--- src/rtl/grayscale_if.sv ---
// FIFO-side bundle for the grayscale stage: RGB read port and gray write port.
interface grayscale_if #(
  parameter int DWIDTH_IN  = 24,
  parameter int DWIDTH_OUT = 8
);
  logic                  in_rd_en;
  logic [DWIDTH_IN-1:0]  in_dout;
  logic                  in_empty;
  logic                  out_wr_en;
  logic [DWIDTH_OUT-1:0] out_din;
  logic                  out_full;

  modport master (
    output in_rd_en,
    input  in_dout,
    input  in_empty,
    output out_wr_en,
    output out_din,
    input  out_full
  );

  modport slave (
    input  in_rd_en,
    output in_dout,
    output in_empty,
    input  out_wr_en,
    input  out_din,
    output out_full
  );
endinterface

--- src/rtl/grayscale.sv ---
// RGB to grayscale stage: averages R,G,B of one pixel every two cycles and
// tracks the pixel position to flag the end of each frame.
module grayscale #(
  parameter int DWIDTH_IN  = 24,
  parameter int DWIDTH_OUT = 8,
  parameter int IMG_WIDTH  = 720,
  parameter int IMG_HEIGHT = 540
) (
  input  logic        clock,
  input  logic        reset,
  grayscale_if.master bus,
  output logic        frame_done
);
  localparam int XW = (IMG_WIDTH  > 1) ? $clog2(IMG_WIDTH)  : 1;
  localparam int YW = (IMG_HEIGHT > 1) ? $clog2(IMG_HEIGHT) : 1;

  typedef enum logic {
    S_READ,
    S_WRITE
  } state_t;

  state_t          r_state;
  logic [9:0]      r_sum;
  logic [XW-1:0]   r_x;
  logic [YW-1:0]   r_y;
  logic            r_fd;

  logic            w_rd;
  logic            w_wr;
  logic            w_xlast;
  logic            w_ylast;
  logic [9:0]      w_sum;
  logic [DWIDTH_OUT-1:0] w_gray;

  assign w_rd = (r_state == S_READ) && !bus.in_empty;
  assign w_wr = (r_state == S_WRITE) && !bus.out_full;

  assign w_sum = {2'b00, bus.in_dout[23:16]}
               + {2'b00, bus.in_dout[15:8]}
               + {2'b00, bus.in_dout[7:0]};

  // Max sum is 765, so the quotient never exceeds 255.
  assign w_gray = DWIDTH_OUT'(r_sum / 10'd3);

  assign w_xlast = (r_x == XW'(IMG_WIDTH - 1));
  assign w_ylast = (r_y == YW'(IMG_HEIGHT - 1));

  assign bus.in_rd_en  = w_rd;
  assign bus.out_wr_en = w_wr;
  assign bus.out_din   = w_gray;
  assign frame_done    = r_fd;

  always_ff @(posedge clock) begin
    if (reset) begin
      r_state <= S_READ;
      r_sum   <= '0;
      r_x     <= '0;
      r_y     <= '0;
      r_fd    <= 1'b0;
    end else begin
      r_fd <= 1'b0;
      unique case (r_state)
        S_READ: begin
          if (w_rd) begin
            r_sum   <= w_sum;
            r_state <= S_WRITE;
          end
        end
        S_WRITE: begin
          if (w_wr) begin
            r_state <= S_READ;
            if (w_xlast) begin
              r_x <= '0;
              if (w_ylast) begin
                r_y  <= '0;
                r_fd <= 1'b1;
              end else begin
                r_y <= r_y + 1'b1;
              end
            end else begin
              r_x <= r_x + 1'b1;
            end
          end
        end
        default: r_state <= S_READ;
      endcase
    end
  end
endmodule

--- src/flat_wrapper.sv ---
// flat-port wrapper written by rule: the top's interface ports become plain ports
module grayscale_flat 
#(
  parameter int DWIDTH_IN  = 24,
  parameter int DWIDTH_OUT = 8,
  parameter int IMG_WIDTH  = 720,
  parameter int IMG_HEIGHT = 540
)
  (clock, reset, frame_done, bus_in_rd_en, bus_in_dout, bus_in_empty, bus_out_wr_en, bus_out_din, bus_out_full);
  grayscale_if #(.DWIDTH_IN(DWIDTH_IN), .DWIDTH_OUT(DWIDTH_OUT)) bus_i ();
  input  logic clock;
  input  logic reset;
  output logic frame_done;
  output wire logic [$bits(bus_i.in_rd_en)-1:0] bus_in_rd_en;
  input wire logic [$bits(bus_i.in_dout)-1:0] bus_in_dout;
  input wire logic [$bits(bus_i.in_empty)-1:0] bus_in_empty;
  output wire logic [$bits(bus_i.out_wr_en)-1:0] bus_out_wr_en;
  output wire logic [$bits(bus_i.out_din)-1:0] bus_out_din;
  input wire logic [$bits(bus_i.out_full)-1:0] bus_out_full;
  assign bus_in_rd_en = bus_i.in_rd_en;
  assign bus_i.in_dout = bus_in_dout;
  assign bus_i.in_empty = bus_in_empty;
  assign bus_out_wr_en = bus_i.out_wr_en;
  assign bus_out_din = bus_i.out_din;
  assign bus_i.out_full = bus_out_full;
  grayscale #(.DWIDTH_IN(DWIDTH_IN), .DWIDTH_OUT(DWIDTH_OUT), .IMG_WIDTH(IMG_WIDTH), .IMG_HEIGHT(IMG_HEIGHT)) u_core (.clock(clock), .reset(reset), .bus(bus_i), .frame_done(frame_done));
endmodule
--- config.mk ---
export PLATFORM = ihp-sg13g2
export DESIGN_NAME = grayscale_flat
export DESIGN_NICKNAME = d
export VERILOG_FILES = /design/src/rtl/grayscale_if.sv /design/src/rtl/grayscale.sv /design/src/flat_wrapper.sv
export SDC_FILE = /design/constraint.sdc
export NUM_CORES = 1
export LEC_CHECK = 0
export BUFFER_PORTS_ARGS = -buffer_cell sg13g2_buf_2
export CAP_MARGIN = 30
export CORE_UTILIZATION = 30
export DETAILED_ROUTE_END_ITERATION = 7
export SYNTH_ARGS = -nofsm -noshare
export SYNTH_HDL_FRONTEND = slang
export SYNTH_SLANG_ARGS = --single-unit
--- constraint.sdc ---
create_clock -name clock -period 2.55 [get_ports clock]
set_input_delay 0.1275 -clock clock [delete_from_list [all_inputs] [get_ports clock]]
set_output_delay 0.1275 -clock clock [all_outputs]
set_load 0.05 [all_outputs]
==> flow_metrics.env <==
export IMPL_status="finished clean"
export IMPL_hold_buffers=0
export IMPL_cts_tree="done"
export IMPL_grt_pass1_wl_um=12700
export IMPL_hp_class="input pin to flop"
export IMPL_drc=0
export IMPL_internal_power_mw=1.02
export IMPL_drive_gt1_frac=0.130
export IMPL_r2r_start="u_core.r_state"
export IMPL_cts_sinks=32
export IMPL_wl_metal2_um=4240
export IMPL_slew_violations=0
export IMPL_tns_ps=0
export IMPL_grt_usage=0.0418
export IMPL_route_metal3_wl_um=3130
export IMPL_swShare=0.298
export IMPL_clk_path_buf_depth=2
export IMPL_start_util=0.309
export IMPL_ant_nets=0
export IMPL_clkPwrFrac=0.165
export IMPL_rrSetupSlack_ps=580
export IMPL_mostFrequentLayoutCells="47 x nor2_1, 38 x buf_2, 37 x xnor2_1, 32 x dfrbpq_1, 32 x tiehi"
export IMPL_vdd_drop_max_mv=2.86
export IMPL_htreeDepth=3
export IMPL_cpMostUsedCell="mux2_1"
export IMPL_post_drt_wl_per_cell_um=18.1
export IMPL_globalplace_congestion=0.497
export IMPL_critPathMaxStageDelay_ps=230
export IMPL_dr_wl_metal4_um=100
export IMPL_critPathCaptureType="primary output"
export IMPL_ios=39
export IMPL_syn_cell_area_sq_um=4620
export IMPL_overflow=0
export IMPL_cts_inserted_buffers=9
export IMPL_synth_seq_cells=32
export IMPL_vias=2266
export IMPL_path_class="flop to primary output"
export IMPL_combPwrFrac=0.338
export IMPL_grt_max_degree=9
export IMPL_num_antenna_cells=0
export IMPL_port_buffers=38
export IMPL_grt_antenna_before_repair=0
export IMPL_yosysUniqueCellTypes=34
export IMPL_hp_start="bus_out_full"
export IMPL_fin_nets=444
export IMPL_drv_fanout=0
export IMPL_area_growth_pct=14.5
export IMPL_first_pass_iters=4
export IMPL_cts_resized=0
export IMPL_maxCapViolCount=0
export IMPL_grt_setup_unrepaired="no"
export IMPL_synth_avg_cell_area_sq_um=13.8
export IMPL_wl_um=7470
export IMPL_r2r_cells=11
export IMPL_power_frac_seq=0.497
export IMPL_hold_end="u_core.r_state"
export IMPL_core_area_sq_um=15000
export IMPL_p_sw_uw=432
export IMPL_syn_inst=336
export IMPL_setup_viol=0
export IMPL_final_hold_violation_count=0
export IMPL_drt_iter0_markers=96
export IMPL_yosysWarnings=1
export IMPL_die_h_um=159
export IMPL_leakage_nw=621
export IMPL_worst_slew_pin_transition_ps=255
export IMPL_chipWidth_um=159
export IMPL_die_area_sq_um=25300
export IMPL_fin_crit_ps=2070
export IMPL_first_global_vias=2378
export IMPL_mostFrequentLayoutCell="nor2_1"
export IMPL_relSlewSlack=0.898
export IMPL_cp_arrival_ps=1940
export IMPL_startpoint_type="flop"
export IMPL_worst_hold_path_num_cells=3
export IMPL_crit_buf_inv=1
export IMPL_dp_hpwl_um=6200
export IMPL_crit_start="u_core.r_sum[7]"
export IMPL_max_freq_mhz=483
export IMPL_powerDensity_nw_per_um2=274
export IMPL_path_cells="nor2b_1 -> mux2_1 -> mux2_1 -> nor2_1 -> a221oi_1 -> a21oi_1 -> a21o_1 -> mux2_1 -> o21ai_1 -> nand2_1 -> nand2_1 -> buf_2"
export IMPL_cts_root_buf="buf_4"
export IMPL_path_max_fanout=6
export IMPL_clk_latency_ps=220
export IMPL_vias_per_cell=5.47
export IMPL_synth_seq_area_share=0.339
export IMPL_crit_slowest_cell="dfrbpq_1"
export IMPL_rows=32
export IMPL_skew_ps=3.56
export IMPL_num_tap_cells=0
export IMPL_cts_setup_buffers=0
export IMPL_r2r_end="u_core.r_y[9]"
export IMPL_crit_family="multiplexers"
export IMPL_clkTransAtPathRegs_ps=40
export IMPL_min_period_over_period=0.812
export IMPL_crit_required_ps=2420
export IMPL_total_power_mw=1.45
-- kinds of logic (layout without fill, tap and decap cells) --
logic type	Yosys count	count (layout)	share of synthesized area
AOI/OAI and AO/OA	71	71	0.155
xor gates and xnor gates	48	48	0.151
buffers and inverters	25	72	0.0404
DFF	32	32	0.339
muxes	8	8	0.0314
other	1	32	0.00157
and+or+nand+nor	151	151	0.282
-- state kept, by name, indices dropped and copies added (netlist names) --
register	cells
u_core.r_sum	10
u_core.r_x	10
u_core.r_y	10
u_core.frame_done	1
u_core.r_state	1
-- area by class of cell --
type                    count  area [sq um]
clock buffers               9           131
flip-flops and latches     32          1570
multi-input cells         278          2860
fillers                   998          9690
inverters                  16          90.7
repair buffers             47           410
tie cells                  32           232
-- power by group through the flow --
stage          Combinational (mW)  Clock (mW)  Sequential [mW]
2_1_floorplan               0.380           0            0.725
5_1_grt                     0.543       0.273            0.724
4_1_cts                     0.496       0.251            0.722
3_3_place_gp                0.482           0            0.729
3_5_place_dp                0.494           0            0.730
6_report                    0.490       0.239            0.722
-- Yosys cell counts, drive strengths merged --
library cell | number | share of area
nor2 | 47 | 0.074
xnor2 | 37 | 0.12
dfrbpq | 32 | 0.34
nand2 | 30 | 0.047
a21oi | 27 | 0.054
o21ai | 26 | 0.051
and2 | 19 | 0.037
inv | 16 | 0.020
nand3 | 11 | 0.022
xor2 | 11 | 0.035
buf | 9 | 0.021
mux2 | 8 | 0.031
nor3 | 8 | 0.016
a21o | 7 | 0.020
or2 | 7 | 0.015
a22oi | 6 | 0.014
nor4 | 6 | 0.016
a221oi | 5 | 0.016
nand2b | 5 | 0.0098
nor2b | 5 | 0.0098
and3 | 3 | 0.0082
or3 | 3 | 0.0082
and4 | 2 | 0.0063
nand4 | 2 | 0.0047
or4 | 2 | 0.0063
nand3b | 1 | 0.0027
tiehi | 1 | 0.0016
-- metrics by stage --
step | utilization | area (sq um) | setup slack (ps) | hold slack (ps) | std cells
CTS | 0.353 | 5290 | 451 | 80.2 | 414
global placement | 0.345 | 5160 | 392 | 287 | 405
finish | 0.353 | 5290 | 478 | 93.7 | 414
global route | 0.353 | 5290 | 252 | 80.3 | 414
detailed placement | 0.345 | 5160 | 283 | 288 | 405
floorplan | - | 4850 | 445 | 242 | 367
-- worst max-delay path by stage --
stage                                 end  slack (ps)  cells past startpoint
after floorplan             u_core.r_y[9]         440                     11
after global placement    u_core.r_sum[9]         390                     12
after detailed placement  u_core.r_sum[9]         280                     12
after CTS                  bus_out_din[0]         450                     12
after global routing       bus_out_din[0]         250                     12
final                      bus_out_din[0]         480                     12
-- tightest hold or removal path, stage by stage --
cell	delay (ps)
buf_2	60
nand2_1	40
a21oi_1	50
-- per-layer routing --
metal,part of all wire,vias to the layer above,track usage
Metal1,-,1297,-
Metal2,0.57,940,0.110
Metal3,0.42,29,0.0632
Metal4,0.013,0,0
Metal5,0,-,0
Power figures use the tool's default switching activity.
